## src/rtl/upsample_sequencer.sv

```systemverilog
// Frame-level controller for the upsample convolution layer: streams weights from
// a synchronous memory into the layer, then walks the frame pixel by pixel.
module upsample_sequencer #(
  parameter int IN_CHANNELS       = 3,
  parameter int OUT_CHANNELS      = 12,
  parameter int KERNEL_SIZE       = 3,
  parameter int DATA_WIDTH        = 16,
  parameter int WEIGHT_ADDR_WIDTH = 20,
  parameter int IMG_W             = 64,
  parameter int IMG_H             = 48,
  parameter int TIMEOUT           = 2048
) (
  input  logic                                 clk,
  input  logic                                 rst_n,
  input  logic                                 start,
  output logic                                 busy,
  output logic                                 done,
  output logic                                 error,
  output logic                                 wmem_rd,
  output logic [WEIGHT_ADDR_WIDTH-1:0]         wmem_addr,
  input  logic [DATA_WIDTH-1:0]                wmem_data,
  output logic                                 load_weights,
  output logic [WEIGHT_ADDR_WIDTH-1:0]         weight_addr,
  output logic [DATA_WIDTH-1:0]                weight_in,
  output logic                                 start_conv,
  input  logic                                 conv_done,
  output logic [IN_CHANNELS*DATA_WIDTH-1:0]    layer_pixel,
  input  logic [OUT_CHANNELS*DATA_WIDTH-1:0]   layer_result,
  input  logic                                 pix_valid,
  output logic                                 pix_ready,
  input  logic [IN_CHANNELS*DATA_WIDTH-1:0]    pix_data,
  output logic                                 out_valid,
  input  logic                                 out_ready,
  output logic [OUT_CHANNELS*DATA_WIDTH-1:0]   out_data,
  output logic                                 out_last
);

  localparam int KK  = KERNEL_SIZE * KERNEL_SIZE;
  localparam int NW  = IN_CHANNELS * OUT_CHANNELS * KK + OUT_CHANNELS;
  localparam int PW  = IN_CHANNELS * DATA_WIDTH;
  localparam int RW  = OUT_CHANNELS * DATA_WIDTH;
  localparam int WDW = $clog2(TIMEOUT + 1);
  localparam int XW  = $clog2(IMG_W + 1);
  localparam int YW  = $clog2(IMG_H + 1);

  typedef enum logic [3:0] {
    S_IDLE,
    S_LOAD,
    S_GET_PIX,
    S_START,
    S_WAIT_CLR,
    S_WAIT_DONE,
    S_EMIT,
    S_DONE,
    S_ERR
  } state_t;

  state_t                         r_state;
  state_t                         w_next_state;
  logic [WEIGHT_ADDR_WIDTH-1:0]   r_load_cnt;
  logic [WDW-1:0]                 r_wd_cnt;
  logic [XW-1:0]                  r_x;
  logic [YW-1:0]                  r_y;
  logic [PW-1:0]                  r_layer_pixel;
  logic [RW-1:0]                  r_out_data;
  logic                           r_error;

  logic w_load_last;
  logic w_timeout;
  logic w_last_pix;
  logic w_start_accept;
  logic w_pix_hs;
  logic w_out_hs;
  logic w_capture;
  logic w_timeout_hit;

  // r_load_cnt counts NW read cycles plus one trailing write cycle for the last word.
  assign w_load_last = (r_load_cnt == WEIGHT_ADDR_WIDTH'(NW));
  assign w_timeout   = (r_wd_cnt == WDW'(TIMEOUT - 1));
  assign w_last_pix  = (r_x == XW'(IMG_W - 1)) && (r_y == YW'(IMG_H - 1));

  always_ff @(posedge clk or negedge rst_n) begin
    if (!rst_n) begin
      r_state <= S_IDLE;
    end else begin
      // NOTE: every clocked register uses <= so all flops update from pre-edge values.
      r_state <= w_next_state;
    end
  end

  always_comb begin
    // NOTE: every signal gets a default here so no path through the case infers a latch.
    w_next_state   = r_state;
    busy           = 1'b0;
    done           = 1'b0;
    wmem_rd        = 1'b0;
    wmem_addr      = '0;
    load_weights   = 1'b0;
    weight_addr    = '0;
    weight_in      = '0;
    start_conv     = 1'b0;
    pix_ready      = 1'b0;
    out_valid      = 1'b0;
    out_last       = 1'b0;
    w_start_accept = 1'b0;
    w_pix_hs       = 1'b0;
    w_out_hs       = 1'b0;
    w_capture      = 1'b0;
    w_timeout_hit  = 1'b0;

    unique case (r_state)
      S_IDLE: begin
        if (start) begin
          w_start_accept = 1'b1;
          w_next_state   = S_LOAD;
        end
      end

      S_LOAD: begin
        busy = 1'b1;
        if (!w_load_last) begin
          wmem_rd   = 1'b1;
          wmem_addr = r_load_cnt;
        end
        // Memory data lags the read by one cycle, so the write trails the address by one.
        if (r_load_cnt != '0) begin
          load_weights = 1'b1;
          weight_addr  = r_load_cnt - WEIGHT_ADDR_WIDTH'(1);
          weight_in    = wmem_data;
        end
        if (w_load_last) begin
          w_next_state = S_GET_PIX;
        end
      end

      S_GET_PIX: begin
        busy      = 1'b1;
        pix_ready = 1'b1;
        if (pix_valid) begin
          w_pix_hs     = 1'b1;
          w_next_state = S_START;
        end
      end

      S_START: begin
        busy         = 1'b1;
        start_conv   = 1'b1;
        w_next_state = S_WAIT_CLR;
      end

      S_WAIT_CLR: begin
        busy = 1'b1;
        if (!conv_done) begin
          w_next_state = S_WAIT_DONE;
        end else if (w_timeout) begin
          w_timeout_hit = 1'b1;
          w_next_state  = S_ERR;
        end
      end

      S_WAIT_DONE: begin
        busy = 1'b1;
        if (conv_done) begin
          w_capture    = 1'b1;
          w_next_state = S_EMIT;
        end else if (w_timeout) begin
          w_timeout_hit = 1'b1;
          w_next_state  = S_ERR;
        end
      end

      S_EMIT: begin
        busy      = 1'b1;
        out_valid = 1'b1;
        out_last  = w_last_pix;
        if (out_ready) begin
          w_out_hs     = 1'b1;
          w_next_state = w_last_pix ? S_DONE : S_GET_PIX;
        end
      end

      S_DONE: begin
        done = 1'b1;
        if (start) begin
          w_start_accept = 1'b1;
          w_next_state   = S_LOAD;
        end else begin
          w_next_state = S_IDLE;
        end
      end

      S_ERR: begin
        if (start) begin
          w_start_accept = 1'b1;
          w_next_state   = S_LOAD;
        end
      end

      default: w_next_state = S_IDLE;
    endcase
  end

  always_ff @(posedge clk or negedge rst_n) begin
    if (!rst_n) begin
      r_load_cnt    <= '0;
      r_wd_cnt      <= '0;
      r_x           <= '0;
      r_y           <= '0;
      r_layer_pixel <= '0;
      r_out_data    <= '0;
      r_error       <= 1'b0;
    end else begin
      if (w_start_accept) begin
        r_load_cnt <= '0;
        r_x        <= '0;
        r_y        <= '0;
        r_error    <= 1'b0;
      end else begin
        if (r_state == S_LOAD) begin
          r_load_cnt <= r_load_cnt + WEIGHT_ADDR_WIDTH'(1);
        end
        if (w_timeout_hit) begin
          r_error <= 1'b1;
        end
        if (w_out_hs) begin
          if (r_x == XW'(IMG_W - 1)) begin
            r_x <= '0;
            r_y <= r_y + YW'(1);
          end else begin
            r_x <= r_x + XW'(1);
          end
        end
      end

      // The watchdog window opens on the start_conv cycle and spans both wait states.
      if (r_state == S_START) begin
        r_wd_cnt <= '0;
      end else if (r_state == S_WAIT_CLR || r_state == S_WAIT_DONE) begin
        r_wd_cnt <= r_wd_cnt + WDW'(1);
      end

      if (w_pix_hs) begin
        r_layer_pixel <= pix_data;
      end
      if (w_capture) begin
        r_out_data <= layer_result;
      end
    end
  end

  assign error       = r_error;
  assign layer_pixel = r_layer_pixel;
  assign out_data    = r_out_data;

endmodule
```

## config.mk

```make
export PLATFORM = asap7
export DESIGN_NAME = upsample_sequencer
export DESIGN_NICKNAME = d
export VERILOG_FILES = /design/src/rtl/upsample_sequencer.sv
export SDC_FILE = /design/constraint.sdc
export NUM_CORES = 1
export LEC_CHECK = 0
export ABC_AREA = 1
export CORE_MARGIN = 1
export CORE_UTILIZATION = 59
export CORNER = TC
export DETAILED_ROUTE_END_ITERATION = 12
export DONT_BUFFER_PORTS = 1
export HOLD_SLACK_MARGIN = 6.0
export PLACE_DENSITY_LB_ADDON = 0.05
export REMOVE_ABC_BUFFERS = 1
export SYNTH_ARGS = -nofsm -noshare
export SYNTH_HDL_FRONTEND = slang
export SYNTH_SLANG_ARGS = --single-unit
```

## constraint.sdc

```tcl
# times in ps, capacitances in fF
create_clock -name clk -period 750 [get_ports clk]
set_clock_uncertainty 20 [all_clocks]
set_input_delay 75 -clock clk [delete_from_list [all_inputs] [get_ports clk]]
set_output_delay 75 -clock clk [all_outputs]
set_load 1 [all_outputs]
```

## asap7_excerpts/config.mk

```make
# From asap7/config.mk (excerpt)
# A value set with ?= is a default, which the design's own settings replace.
export DONT_USE_CELLS          = *x1p*_ASAP7* *xp*_ASAP7*
export DONT_USE_CELLS          += SDF* ICG*
export IO_PLACER_H             ?= M4
export IO_PLACER_V             ?= M5
export MIN_ROUTING_LAYER       ?= M2
export MIN_CLK_ROUTING_LAYER   ?= M4
export MAX_ROUTING_LAYER       ?= M7
```

## asap7_excerpts/tech.lef

```lef
# From asap7/lef/asap7_tech_1x_201209.lef (excerpt)
LAYER M1
  TYPE ROUTING ;
  DIRECTION VERTICAL ;
  PITCH 0.036 ;
  WIDTH 0.018 ;
END M1
LAYER M2
  TYPE ROUTING ;
  DIRECTION HORIZONTAL ;
  WIDTH 0.018 ;
  PITCH 0.045 0.036 ;
END M2
LAYER M3
  TYPE ROUTING ;
  DIRECTION VERTICAL ;
  PITCH 0.036 ;
  WIDTH 0.018 ;
END M3
LAYER M4
  TYPE ROUTING ;
  DIRECTION HORIZONTAL ;
  PITCH 0.048 ;
  WIDTH 0.024 ;
END M4
LAYER M5
  TYPE ROUTING ;
  DIRECTION VERTICAL ;
  PITCH 0.048 ;
  WIDTH 0.024 ;
END M5
LAYER M6
  TYPE ROUTING ;
  DIRECTION HORIZONTAL ;
  PITCH 0.064 ;
  WIDTH 0.032 ;
END M6
LAYER M7
  TYPE ROUTING ;
  DIRECTION VERTICAL ;
  PITCH 0.064 ;
  WIDTH 0.032 ;
  TYPE ROUTING ;
  DIRECTION VERTICAL ;
END M7
# From asap7/lef/asap7sc7p5t_28_R_1x_220121a.lef (excerpt)
SITE asap7sc7p5t
  CLASS CORE ;
  SIZE 0.054 BY 0.270 ;
END asap7sc7p5t
```

## asap7_excerpts/setRC.tcl

```tcl
# From asap7/setRC.tcl (excerpt)
# Resistance in kohm and capacitance in fF, per um of wire. Final timing uses extracted values instead.
set_layer_rc -layer M2 -resistance 4.62311E-02 -capacitance 1.84542E-01
set_layer_rc -layer M3 -resistance 3.63251E-02 -capacitance 1.53955E-01
set_layer_rc -layer M4 -resistance 2.03083E-02 -capacitance 1.89434E-01
set_layer_rc -layer M5 -resistance 1.93005E-02 -capacitance 1.71593E-01
set_layer_rc -layer M6 -resistance 1.18619E-02 -capacitance 1.76146E-01
set_layer_rc -layer M7 -resistance 1.25311E-02 -capacitance 1.47030E-01
set_wire_rc -signal -resistance 3.23151E-02 -capacitance 1.73323E-01
set_wire_rc -clock -resistance 5.13971E-02 -capacitance 1.44549E-01
```

## asap7_excerpts/cells.lib

```liberty
/* An excerpt, not the whole library; the values are those that the flow read. It holds, for a
   selection of cell families, the type with the most total area after synthesis of run 1. It also
   covers part of the worst setup path after layout of run 1. Delay tables are given for some arcs
   of that path, cut to the rows and columns near its slews and loads. All files have the units and
   conditions of the first. Other cells, attributes and tables are omitted. */
/* asap7/lib/NLDM/asap7sc7p5t_AO_RVT_TT_nldm_211120.lib.gz */
library (asap7sc7p5t_AO_RVT_TT_nldm_211120) {
  delay_model : table_lookup;
  capacitive_load_unit (1,ff);
  leakage_power_unit : "1pW";
  time_unit : "1ps";
  voltage_unit : "1V";
  nom_temperature : 25;
  nom_voltage : 0.7;
  operating_conditions (PVT_0P7V_25C) {
    process : 1;
    temperature : 25;
    voltage : 0.7;
  }
  lu_table_template (delay_template_7x7_x1) {
    variable_1 : input_net_transition;
    variable_2 : total_output_net_capacitance;
  }
  cell (AO21x1_ASAP7_75t_R) {
    area : 0.08748;
    leakage_power () {
      value : 121.333;
    }
    pin (Y) {
      direction : output;
      function : "(A1 * A2) + (B)";
      timing () {
        related_pin : "A2";
        timing_sense : positive_unate;
        timing_type : combinational;
        cell_rise (delay_template_7x7_x1) {
          index_1 ("80, 160, 320");
          index_2 ("0.72, 1.44");
          values ( \
            "30.7877, 34.2057", \
            "38.0617, 41.5957", \
            "47.2921, 51.3045" \
          );
        }
      }
    }
    pin (A1) {
      direction : input;
      capacitance : 0.556025;
      rise_capacitance : 0.556025;
      fall_capacitance : 0.547479;
    }
    pin (A2) {
      direction : input;
      capacitance : 0.57002;
      rise_capacitance : 0.57002;
      fall_capacitance : 0.56961;
    }
    pin (B) {
      direction : input;
      capacitance : 0.570737;
      rise_capacitance : 0.56451;
      fall_capacitance : 0.570737;
    }
  }
}
/* asap7/lib/NLDM/asap7sc7p5t_INVBUF_RVT_TT_nldm_220122.lib.gz */
library (asap7sc7p5t_INVBUF_RVT_TT_nldm_211120) {
  lu_table_template (delay_template_7x7_x1) {
    variable_1 : input_net_transition;
    variable_2 : total_output_net_capacitance;
  }
  cell (BUFx6f_ASAP7_75t_R) {
    area : 0.1458;
    pin (Y) {
      direction : output;
      function : "A";
      timing () {
        related_pin : "A";
        timing_sense : positive_unate;
        timing_type : combinational;
        cell_rise (delay_template_7x7_x1) {
          index_1 ("160, 320");
          index_2 ("23.04, 46.08, 92.16, 184.32");
          values ( \
            "55.9021, 71.342, 102.21, 164.215", \
            "68.4044, 83.7605, 114.497, 176.085" \
          );
        }
      }
    }
    pin (A) {
      direction : input;
      capacitance : 1.20287;
      rise_capacitance : 1.20169;
      fall_capacitance : 1.20287;
    }
  }
  cell (INVx1_ASAP7_75t_R) {
    area : 0.04374;
    leakage_power () {
      value : 51.1588;
    }
    pin (Y) {
      direction : output;
      function : "!A";
    }
    pin (A) {
      direction : input;
      capacitance : 0.619928;
      rise_capacitance : 0.619928;
      fall_capacitance : 0.619647;
    }
  }
  cell (INVx4_ASAP7_75t_R) {
    area : 0.08748;
    pin (Y) {
      direction : output;
      function : "!A";
      timing () {
        related_pin : "A";
        timing_sense : negative_unate;
        timing_type : combinational;
        cell_rise (delay_template_7x7_x1) {
          index_1 ("80, 160");
          index_2 ("23.04, 46.08, 92.16");
          values ( \
            "54.0581, 77.8081, 123.72", \
            "74.2495, 105.985, 154.366" \
          );
        }
      }
    }
    pin (A) {
      direction : input;
      capacitance : 2.33645;
      rise_capacitance : 2.3361;
      fall_capacitance : 2.33645;
    }
  }
}
/* asap7/lib/NLDM/asap7sc7p5t_SEQ_RVT_TT_nldm_220123.lib */
library (asap7sc7p5t_SEQ_RVT_TT_nldm_220123) {
  lu_table_template (delay_template_7x7) {
    variable_1 : input_net_transition;
    variable_2 : total_output_net_capacitance;
  }
  cell (DFFASRHQNx1_ASAP7_75t_R) {
    area : 0.37908;
    leakage_power () {
      value : 288.555;
    }
    pin (QN) {
      direction : output;
      function : "IQN";
      timing () {
        related_pin : "CLK";
        timing_sense : non_unate;
        timing_type : rising_edge;
        cell_rise (delay_template_7x7) {
          index_1 ("5, 10, 20");
          index_2 ("1.44, 2.88, 5.76, 11.52");
          values ( \
            "56.4726, 65.0016, 79.1087, 103.387", \
            "58.1956, 66.7304, 80.8384, 105.117", \
            "61.5683, 70.0939, 84.197, 108.496" \
          );
        }
      }
    }
    pin (CLK) {
      direction : input;
      capacitance : 0.462899;
      rise_capacitance : 0.462899;
      fall_capacitance : 0.461096;
    }
    pin (D) {
      direction : input;
      capacitance : 0.561679;
      rise_capacitance : 0.561679;
      fall_capacitance : 0.558755;
    }
    pin (RESETN) {
      direction : input;
      capacitance : 0.73979;
      rise_capacitance : 0.73979;
      fall_capacitance : 0.737324;
    }
    pin (SETN) {
      direction : input;
      capacitance : 1.07945;
      rise_capacitance : 1.07724;
      fall_capacitance : 1.07945;
    }
    ff (IQN,IQNN) {
      clear : "!SETN";
      clocked_on : "CLK";
      next_state : "!D";
      preset : "!RESETN";
    }
  }
}
/* asap7/lib/NLDM/asap7sc7p5t_SIMPLE_RVT_TT_nldm_211120.lib.gz */
library (asap7sc7p5t_SIMPLE_RVT_TT_nldm_211120) {
  lu_table_template (delay_template_7x7_x1) {
    variable_1 : input_net_transition;
    variable_2 : total_output_net_capacitance;
  }
  cell (AND2x2_ASAP7_75t_R) {
    area : 0.08748;
    leakage_power () {
      value : 149.786;
    }
    pin (Y) {
      direction : output;
      function : "(A * B)";
    }
    pin (A) {
      direction : input;
      capacitance : 0.483326;
      rise_capacitance : 0.483326;
      fall_capacitance : 0.470103;
    }
    pin (B) {
      direction : input;
      capacitance : 0.526322;
      rise_capacitance : 0.526025;
      fall_capacitance : 0.526322;
    }
  }
  cell (OR3x2_ASAP7_75t_R) {
    area : 0.10206;
    pin (Y) {
      direction : output;
      function : "(A) + (B) + (C)";
      timing () {
        related_pin : "A";
        timing_sense : positive_unate;
        timing_type : combinational;
        cell_fall (delay_template_7x7_x1) {
          index_1 ("10, 20, 40");
          index_2 ("11.52, 23.04, 46.08");
          values ( \
            "55.5677, 75.3461, 113.181", \
            "58.1856, 77.9579, 115.821", \
            "64.2504, 84.0302, 121.874" \
          );
        }
      }
    }
    pin (A) {
      direction : input;
      capacitance : 0.59146;
      rise_capacitance : 0.59146;
      fall_capacitance : 0.590717;
    }
    pin (B) {
      direction : input;
      capacitance : 0.551112;
      rise_capacitance : 0.539741;
      fall_capacitance : 0.551112;
    }
    pin (C) {
      direction : input;
      capacitance : 0.58047;
      rise_capacitance : 0.568895;
      fall_capacitance : 0.58047;
    }
  }
}
```

* The excerpt's cells in the synthesized netlist of run 1
** Instances and area
- DFFASRHQNx1 :: count 290, area of all instances 109.933 µm²
- AO21x1 :: count 252, area of all instances 22.045 µm²
- AND2x2 :: count 229, area of all instances 20.033 µm²
- INVx1 :: count 301, area of all instances 13.166 µm²
- OR3x2 :: count 1, area of all instances 0.102 µm²
- INVx4 :: count 1, area of all instances 0.087 µm²
- types not in the excerpt (23) :: count 458, area of all instances 43.448 µm²
- all cells :: count 1532, area of all instances 208.815 µm²

* Slew, load and delay along the final worst setup path of run 1
Extracted parasitics: loads include the wires, and delays are computed at the effective capacitance, not at the whole load.
** Launch
- Path type :: register to register
- Clock arrival at the launching flip-flop :: 92.7 ps
** Arc by arc
- DFFASRHQNx1 :: timing arc CLK to QN, edges rise to rise, wire delay to the input 0.0 ps, input slew 15.0 ps, fanout 5, load 4.48 fF, cell delay 76.1 ps
- INVx1 :: timing arc A to Y, edges rise to fall, wire delay to the input 0.2 ps, input slew 54.6 ps, fanout 1, load 1.05 fF, cell delay 17.1 ps
- NOR2x1 :: timing arc B to Y, edges fall to rise, wire delay to the input 0.1 ps, input slew 19.1 ps, fanout 4, load 3.73 fF, cell delay 24.5 ps
- INVx1 :: timing arc A to Y, edges rise to fall, wire delay to the input 0.2 ps, input slew 40.5 ps, fanout 2, load 1.34 fF, cell delay 17.2 ps
- OR3x2 :: timing arc A to Y, edges fall to fall, wire delay to the input 0.1 ps, input slew 18.9 ps, fanout 44, load 34.09 fF, cell delay 81.7 ps
- INVx4 :: timing arc A to Y, edges fall to rise, wire delay to the input 12.8 ps, input slew 146.1 ps, fanout 117, load 90.23 fF, cell delay 128.5 ps
- BUFx6f :: timing arc A to Y, edges rise to rise, wire delay to the input 9.6 ps, input slew 249.0 ps, fanout 76, load 57.11 fF, cell delay 72.6 ps
- AO21x1 :: timing arc A2 to Y, edges rise to rise, wire delay to the input 29.9 ps, input slew 134.3 ps, fanout 1, load 0.83 fF, cell delay 36.2 ps
- BUFx2 :: timing arc A to Y, edges rise to rise, wire delay to the input 0.1 ps, input slew 14.5 ps, fanout 1, load 1.20 fF, cell delay 19.8 ps
** End of the path
- Arrival time :: 619.7 ps
- Required time :: 806.0 ps
- Setup slack :: 186.4 ps

==> run summary, run 1 <==
RSZ-0062 raised after global routing: no
Clock network power share: 16.1%
M2 GRT Util: 29.0%
Number of port buffers: 0
Combinational Power Share: 49.2%
Via count: 18800
Gr usage total: 14.5%
Routed WL per cell: 2.51 microns
Final Critical Period: 564 ps
Seq cells post-synth: 290
Worst setup SP type: register
Final std cells w/o fill: 2678
CP Max Fanout: 117
CTS tree: done
P&R area growth vs syn: 35.3%
Pwr dens: 7770 mW/mm^2
CP endpoint kind: register
Post-synthesis xor/xnor area fraction: 0.307%
Nets@finish: 2781
Maximum vdd drop: 2.31 mV
CTS Buf Count: 35
Status: complete, no violations
Postcts setup bufs: 0
H-tree depth: 2
Width of the die: 20.8 microns
First-pass GRT wire length: 8030 microns
DPL Wire Length: 3620 microns
Worst-Skew Late Latency: 95 ps
Synth Instances: 1532
Worst Tran Pin Value: 311 ps
M4 Use GR: 9.43%
Syn. warnings: 1
Placed Cells: 1882
Max-slew violation count: 0
Gr ovfl total: 0
Worst path most repeated cell: INVx1
Worst Setup SP: r_state[1]$_DFFE_PN0P_
Final worst path period share: 75.1%
Pleak: 200 nW
Slew HR: 2.70%
Gpl congestion: 0.598
FMAX: 1.77 GHz
Starting density of the core: 59.8%
Sequential Power Share: 34.6%
Largest net degree at the start of global routing: 291
Worst-path cell chain: INVx1 -> NOR2x1 -> INVx1 -> OR3x2 -> INVx4 -> BUFx6f -> AO21x1 -> BUFx2
Net Switching: 783 uW
Largest cells by area after synthesis: DFFASRHQNx1 (53%), AO21x1 (11%), AND2x2 (9.6%)
Layout cell share with drive strength beyond 1: 42.2%
Worst Path Arrival: 620 ps
Synth top area share: 52.6%
M3 GRT Util: 28.1%
Clk slew on worst S/H paths: 18 ps
Tightest Hold Check Type: in2reg
Routed vias/inst: 7.00
Final Hold Viols: 0
Grt peak-use layer: M2
Post-synthesis simple-gate area fraction: 22.2%
Max-capacitance violation count: 0
1st-iter DRT viols: 435
CTS root buf: BUFx4
Syn Std Cell Area: 209 sq um
Worst hold path startpoint: layer_result[128]
Count leader, synth: INVx1
# DRC: 0
Top post-synthesis cells by count: INVx1 (301), DFFASRHQNx1 (290), AO21x1 (252), AND2x2 (229), NOR2x1 (99)
Async SR Flop Fraction: 100%
Cts hold-fix bufs: 391
Post-synth top area cell: DFFASRHQNx1
ANT cells: 0
Vias in the first global route: 14900
Int Pwr: 1.41 mW
Adder-Cell Fraction of Synth Area: 0%
Critical setup path kind: reg2reg
Setup TNS: 0 ps
Top-level I/O count: 567
Sequential element share of the synthesized area: 52.6%
WP data required: 806 ps
Max stage delay on crit path: 128 ps
FP Rows: 69
Largest family of logic cells by synthesized area: simple AND/OR/NAND/NOR gates
Switching share of power: 35.7%
Die ar.: 433 sq um
Top_reg_cell synth: DFFASRHQNx1
Longest Clk Path Bufs: 3
Total Routed Length: 6730 microns
Worst r2r src: r_state[1]$_DFFE_PN0P_
Yosys cell types: 29
CP max-delay cell: INVx4
Compound-cell area share of the yosys netlist: 15.2%
Die Ht: 20.8 microns
Core area: 349 sq um
Pre-antenna DRT Iters: 4
Finish-stage setup viols: 0
Avg Cell Area, Syn: 0.136 sq um
Remaining antenna violation count after routing: 0
Clock sinks: 290
[stage by stage]
stage	hold WS (ps)	total power, mW	utilization (%)	instance area, sq um	setup slack [ps]
2_1_floorplan	33.8	1.41	-	215	-44.8
3_3_place_gp	37.3	1.51	62.9	219	230
3_5_place_dp	38.4	1.52	62.9	219	226
4_1_cts	-28.1	2.04	73.3	256	172
5_1_grt	7.12	2.25	80.9	282	175
6_report	11.9	2.19	80.9	282	186
[area by class of cell]
class / instances / area [sq um]
Clock buffer: 57 / 7.77
Clock inverter: 1 / 0.0729
Fill cell: 1338 / 66.7
Inverter: 307 / 13.6
Multi-Input combinational cell: 853 / 78.7
Sequential cell: 290 / 110
Tap cell: 138 / 4.02
Tie cell: 290 / 12.7
Timing Repair Buffer: 742 / 55.6
[placed cells by master, fill, tap and decap left out, types with 4 or more instances in the layout]
master / instances
BUFx2: 751
INVx1: 301
DFFASRHQNx1: 290
TIEHIx1: 290
AO21x1: 252
AND2x2: 229
NOR2x1: 99
NAND2x1: 75
AND3x1: 65
BUFx8: 34
OAI21x1: 29
AOI21x1: 27
OA21x2: 22
OR3x1: 11
NAND3x1: 10
AND4x1: 8
BUFx4: 5
NOR3x1: 4
OA211x2: 4
[kinds of logic after synthesis]
group                  Yosys count
flip-flops                     290
other                            1
buffers and inverters          388
AND/OR/NAND/NOR                512
XOR/XNOR                         4
AO/OA/AOI/OAI                  337
[registers in the layout, summed over array words and instances (netlist names)]
| register | cells |
|---|---|
| r_wd_cnt | 12 |
| r_x | 7 |
| r_y | 6 |
| error | 1 |
| layer_pixel | 48 |
| r_state | 4 |
| out_data | 192 |
| r_load_cnt | 20 |
[path summary, 6_finish.rpt]
path	endpoint	slack, ps	depth (start not counted)
worst max-delay path	out_data[138]$_DFFE_PN0P_	186	8
worst max register to register	out_data[138]$_DFFE_PN0P_	186	8
worst min register to register	error$_DFFE_PN0P_	38	1
max in group asynchronous	r_load_cnt[11]$_DFFE_PN0P_	541	6
worst min-delay path	out_data[128]$_DFFE_PN0P_	12	4
min in group asynchronous	layer_pixel[15]$_DFFE_PN0P_	22	5
[worst max-delay path, delay by kind of cell (launching register included)]
family / cells / cell delay [ps]
flip-flops: 1 / 76
AO/OA/AOI/OAI: 1 / 36
AND/OR/NAND/NOR: 2 / 106
buffers and inverters: 5 / 255
[power by group through the flow]
stage	clock [mW]	sequential (mW)	combinational, mW
6_report	0.354	0.760	1.08
2_1_floorplan	0	0.746	0.668
5_1_grt	0.367	0.765	1.12
3_3_place_gp	0	0.752	0.756
3_5_place_dp	0	0.754	0.764
4_1_cts	0.346	0.747	0.950
[per-layer routing]
layer	vias up	wire, microns
M7	-	0
M6	0	3
M5	4	449
M4	473	1310
M3	2350	3290
M2	9562	1670
M1	6367	-
(Power assumes the default switching activity.)
==> run 2: changes to the inputs <==
==> constraint.sdc (replaced) <==
# times in ps, capacitances in fF
create_clock -name clk -period 534 [get_ports clk]
set_clock_uncertainty 20 [all_clocks]
set_input_delay 53.4 -clock clk [delete_from_list [all_inputs] [get_ports clk]]
set_output_delay 53.4 -clock clk [all_outputs]
set_load 1 [all_outputs]
==> run 2 against run 1 <==
First-iteration DRC count grew 11%. Power increased by 49%. Cell area rose by 3.6%. Worst hold slack worse by 38 ps. Sequential share of layout area down 1.4 points. Wire length rose by 5.9%. Global-route usage down 0.25 points. The flow now finishes with violations (negative hold slack, negative setup slack). Clock power increased by 50%. Non-clock buffer count rose by 127. Combinational power is 55% higher. Cell count increased by 4.6%. Largest power group unchanged.
==> run summary, run 2 (same netlist as run 1, synthesis figures left out) <==
Worst hold path startpoint: layer_result[144]
Final std cells w/o fill: 2802
Cell Area, Placed: 220 sq um
Pwr dens: 11200 mW/mm^2
Final worst path period share: 100%
CP Max Fanout: 127
Setup WS post-layout: -1.55 ps
Worst-path cell chain: INVx1 -> NOR2x1 -> INVx1 -> OR3x2 -> BUFx10 -> BUFx24 -> AND2x2 -> AO21x1 -> BUFx2 -> BUFx2
CTS Buf Count: 36
Fin area: 293 sq um
Starting density of the core: 59.8%
DPL Wire Length: 3640 microns
WHS: -25.8 ps
Routed wl M3: 3470 microns
Tightest Hold Check Type: in2reg
Longest Clk Path Bufs: 3
Maximum vdd drop: 3.65 mV
Max-capacitance violation count: 0
R2R cell count: 10
P&R area growth vs syn: 40.2%
Number of port buffers: 0
Worst r2r src: r_state[1]$_DFFE_PN0P_
Top-level I/O count: 567
Most common cell after layout, fill and taps aside: BUFx2
Largest net degree at the start of global routing: 291
Max FFs per register: 192
Finish-stage setup viols: 2
Routed vias/inst: 7.00
Critical setup path kind: reg2reg
Clk slew on worst S/H paths: 16 ps
Remaining antenna violation count after routing: 0
Total power draw: 3.27 mW
R2r endpoint: out_data[101]$_DFFE_PN0P_
FP Rows: 69
Commonest non-fill, non-tap cells in the layout: BUFx2 (865), INVx1 (301), DFFASRHQNx1 (290), TIEHIx1 (290), AO21x1 (252)
Layout cell share with drive strength beyond 1: 44.9%
Worst setup SP type: register
R2R setup slack: -2 ps
Gpl congestion: 0.598
Violated checks: negative hold slack, negative setup slack
Worst Tran Pin Value: 276 ps
Setup TNS: -2.73 ps
Worst Path Arrival: 602 ps
Die ar.: 433 sq um
Total Routed Length: 7120 microns
FMAX: 1.87 GHz
WP data required: 601 ps
Max-slew violation count: 0
Worst-Skew Late Latency: 99 ps
Wire length on M2: 1690 microns
Width of the die: 20.8 microns
CP Buf/Inv Count: 6
CP endpoint kind: register
Nets@finish: 2909
Routed WL per cell: 2.54 microns
CTS root buf: BUFx4
Final Critical Period: 536 ps
# DRC: 0
Die Ht: 20.8 microns
CP max-delay cell: DFFASRHQNx1
CP delay by family, top: buffers and inverters
1st-iter DRT viols: 481
Core area: 349 sq um
Pre-antenna DRT Iters: 4
ANT cells: 0
Slew HR: 13.6%
Gr usage total: 14.3%
Clock sinks: 290
Pleak: 213 nW
Max stage delay on crit path: 77 ps
Worst hold path endpoint: out_data[144]$_DFFE_PN0P_
Via count: 19600
M4 WL: 1430 microns
Final Hold Viols: 92
CTS tree: done
Vias in the first global route: 15000
Postcts setup bufs: 0
First-pass GRT wire length: 7950 microns
H-tree depth: 2
Gr ovfl total: 0
Status: finished with violations
Placed Cells: 1886
Worst Hold Depth: 3
RSZ-0062 raised after global routing: no
run 2: routing by layer:
metal  part of all wire (%)  track usage (%)
M7                        0                0
M6                     0.15                0
M5                      7.3             5.19
M4                       20             8.61
M3                       49             27.5
M2                       24             29.6
run 2: worst reg2reg max path, stage delays in order, from the launching register on:
cell and delay [ps]:
DFFASRHQNx1 77, INVx1 18, NOR2x1 25, INVx1 18
OR3x2 42, BUFx10 33, BUFx24 77, AND2x2 150
AO21x1 24, BUFx2 20, BUFx2 19
run 2: how the worst max path moves through the flow:
stage                              startpoint                        end  slack, ps  cells past startpoint
finish                 r_state[1]$_DFFE_PN0P_  out_data[101]$_DFFE_PN0P_         -2                     10
global route        r_load_cnt[3]$_DFFE_PN0P_            weight_addr[13]          4                      7
CTS                 r_load_cnt[3]$_DFFE_PN0P_            weight_addr[13]         26                      7
detailed placement  r_load_cnt[3]$_DFFE_PN0P_            weight_addr[13]        130                      7
global placement    r_load_cnt[3]$_DFFE_PN0P_            weight_addr[13]        136                      7
floorplan              r_state[1]$_DFFE_PN0P_    out_data[0]$_DFFE_PN0P_       -261                      6
run 2: what timing repair did:
item	in CTS	in global routing
hold endpoints to repair	541	374
endpoints found under the setup margin	0	0
hold buffers	389	468
run 2: final cells by class:
| cell class | count | area (sq um) |
|---|---|---|
| sequential | 290 | 110 |
| inverter | 307 | 13.6 |
| clock buffer | 52 | 8.14 |
| clock inverter | 3 | 0.262 |
| fill | 1119 | 56.4 |
| multi-input combinational | 853 | 78.7 |
| tap | 138 | 4.02 |
| tie | 290 | 12.7 |
| timing repair buffer | 869 | 65.3 |
run 2: power breakdown:
part | leakage [nW] | total, mW | internal, mW | switching [mW]
logic | 154 | 1.67 | 0.862 | 0.804
registers | 47.5 | 1.07 | 0.953 | 0.118
clock network | 11.2 | 0.532 | 0.291 | 0.241
run 2: through the flow:
stage | util (%) | setup slack [ps] | hold WS, ps
floorplan | - | -261 | 12.2
global route | 83.8 | 4.14 | -30.8
finish | 83.8 | -1.55 | -25.8
CTS | 73.6 | 25.8 | -50.5
detailed placement | 63.0 | 130 | 16.5
global placement | 63.0 | 136 | 18.0
==> run 3: changes to the inputs <==
--- a/config.mk
+++ b/config.mk
@@ -5,7 +5,7 @@
 export SDC_FILE = /design/constraint.sdc
 export NUM_CORES = 1
 export LEC_CHECK = 0
-export ABC_AREA = 1
+export ABC_AREA = 0
 export CORE_MARGIN = 1
 export CORE_UTILIZATION = 59
 export CORNER = TC
==> run 3 against run 2 <==
The run now ends clean. Cell area down 3.7%. Synthesized cell count down 8.2%. Combinational power down 13%. Core utilization up 1.1 points. Maximum frequency up 6.1%. Wire length down 4.6%. Sequential power about the same. Critical endpoint is now wmem_addr[8]. Area after synthesis down 4.4%. Via count down 5.2%. Setup slack better by 31 ps. Power down 3.7%. Critical path depth down 4.
==> run summary, run 3 <==
Status: complete, no violations
Count leader, synth: DFFASRHQNx1
Max-capacitance violation count: 0
R2r endpoint: out_data[185]$_DFFE_PN0P_
Final Hold Viols: 0
Top post-synthesis cells by count: DFFASRHQNx1 (290), INVx1 (266), AO21x1 (251), AND2x2 (238), NOR2x1 (80)
Total Routed Length: 6790 microns
Worst Tran Pin Value: 199 ps
Seq cells post-synth: 290
R2R setup slack: 68 ps
Remaining antenna violation count after routing: 0
Syn. warnings: 1
CTS tree: done
Cell Area, Placed: 212 sq um
Cts hold-fix bufs: 368
Die ar.: 416 sq um
Commonest non-fill, non-tap cells in the layout: BUFx2 (816), DFFASRHQNx1 (290), TIEHIx1 (290)
Core area: 332 sq um
Worst Hold Depth: 5
Most common cell after layout, fill and taps aside: BUFx2
Final std cells w/o fill: 2636
Starting density of the core: 60.1%
Pwr dens: 11200 mW/mm^2
1st-iter DRT viols: 464
WP data required: 461 ps
CTS root buf: BUFx4
Final worst path period share: 94.5%
Sequential element share of the synthesized area: 55.1%
Fin area: 282 sq um
Tightest Hold Check Type: in2reg
Gr usage total: 14.5%
Width of the die: 20.4 microns
CTS Buf Count: 36
Async SR Flop Fraction: 100%
Syn Std Cell Area: 200 sq um
Postcts setup bufs: 0
Vias in the first global route: 14100
# DRC: 0
Pre-antenna DRT Iters: 4
Avg Cell Area, Syn: 0.142 sq um
Worst Path Arrival: 431 ps
FP Rows: 67
Largest net degree at the start of global routing: 291
Critical setup path kind: reg2out
Worst r2r src: r_state[2]$_DFFE_PN0P_
Number of port buffers: 0
H-tree depth: 2
Pleak: 222 nW
Nets@finish: 2740
Top-level I/O count: 567
Gr ovfl total: 0
Clk slew on worst S/H paths: 17 ps
Finish-stage setup viols: 0
Setup TNS: 0 ps
Yosys cell types: 39
Worst-Skew Late Latency: 94 ps
Worst hold path startpoint: layer_result[56]
R2R cell count: 8
Synth Instances: 1406
Maximum vdd drop: 3.44 mV
Layout cell share with drive strength beyond 1: 47.8%
Routed WL per cell: 2.58 microns
Placed Cells: 1762
Top_reg_cell synth: DFFASRHQNx1
Via count: 18600
CP endpoint kind: output port
Slew HR: 37.7%
P&R area growth vs syn: 41.3%
Worst setup SP type: register
ANT cells: 0
RSZ-0062 raised after global routing: no
Max FFs per register: 192
Die Ht: 20.4 microns
Longest Clk Path Bufs: 3
Final Critical Period: 505 ps
CP Max Fanout: 37
Post-synth top area cell: DFFASRHQNx1
DPL Wire Length: 3550 microns
Clock sinks: 290
Gpl congestion: 0.605
Worst hold path endpoint: out_data[56]$_DFFE_PN0P_
Max-slew violation count: 0
Synth top area share: 55.1%
FMAX: 1.98 GHz
First-pass GRT wire length: 7630 microns
Routed vias/inst: 7.05
Largest cells by area after synthesis: DFFASRHQNx1 (55%), AO21x1 (11%), AND2x2 (10%)
WHS: 8.04 ps
-- run 3: cell types whose count changed in the layout (fill, tap and decap cells not counted), sizes merged, moves of 12 or more --
cell / previous run / this run
BUF: 921 / 892
XOR2: 3 / 15
OAI21: 29 / 12
AND2: 229 / 242
NOR2: 101 / 80
AND3: 65 / 38
OR4: 3 / 19
AOI21: 27 / 5
INV: 310 / 268
NAND2: 78 / 12
-- run 3: stage by stage --
stage               utilization, %  worst slack (ps)  power, mW
finish                        84.9              29.2       3.15
global placement              63.7               134       2.02
global route                  84.9              13.1       3.21
CTS                           74.8              28.8       2.82
detailed placement            63.7               127       2.03
floorplan                        -              -256       1.90
-- run 3: cell families after synthesis --
kind of cell              count (synthesis)  share of synthesized area, %
AOI/OAI and AO/OA                       299                          13.8
xor gates and xnor gates                 25                          2.01
buffers and inverters                   353                          9.19
DFF                                     290                          55.1
other                                     1                        0.0219
and+or+nand+nor                         438                          19.9
-- run 3: routing by layer --
layer  wire, microns  GRT usage, %
M5               496          6.74
M3              3400          28.0
M6                 1             0
M2              1630          28.3
M7                 1             0
M4              1260          9.43
-- run 3: critical path, stage by stage (launching register included) --
cell and delay (ps):
DFFASRHQNx1 93, INVx1 43, OR3x1 44, BUFx3 61, AO21x2 51, INVx3 18, AND2x2 25
-- run 3: worst max-delay path by stage --
stage,from,to
final,r_state[1]$_DFFE_PN0P_,wmem_addr[8]
after global placement,r_state[1]$_DFFE_PN0P_,wmem_addr[8]
after floorplan,r_state[1]$_DFFE_PN0P_,out_data[189]$_DFFE_PN0P_
after CTS,r_state[1]$_DFFE_PN0P_,wmem_addr[8]
after global routing,r_state[1]$_DFFE_PN0P_,wmem_addr[8]
after detailed placement,r_state[2]$_DFFE_PN0P_,out_data[180]$_DFFE_PN0P_
-- run 3: final cells by class --
type	count	area [sq um]
fillers	1116	50.1
multi-input cells	762	71.2
inverters	267	11.7
well taps	134	3.91
tie cells	290	12.7
clock inverters	1	0.117
clock buffers	61	9.74
flip-flops and latches	290	110
repair buffers	831	62.7
-- run 3: where the power goes --
group | switching (mW) | internal (mW) | leakage [nW] | total, mW
Clock | 0.238 | 0.347 | 13.3 | 0.585
Combinational | 0.714 | 0.746 | 161 | 1.46
Sequential | 0.147 | 0.957 | 47.6 | 1.10
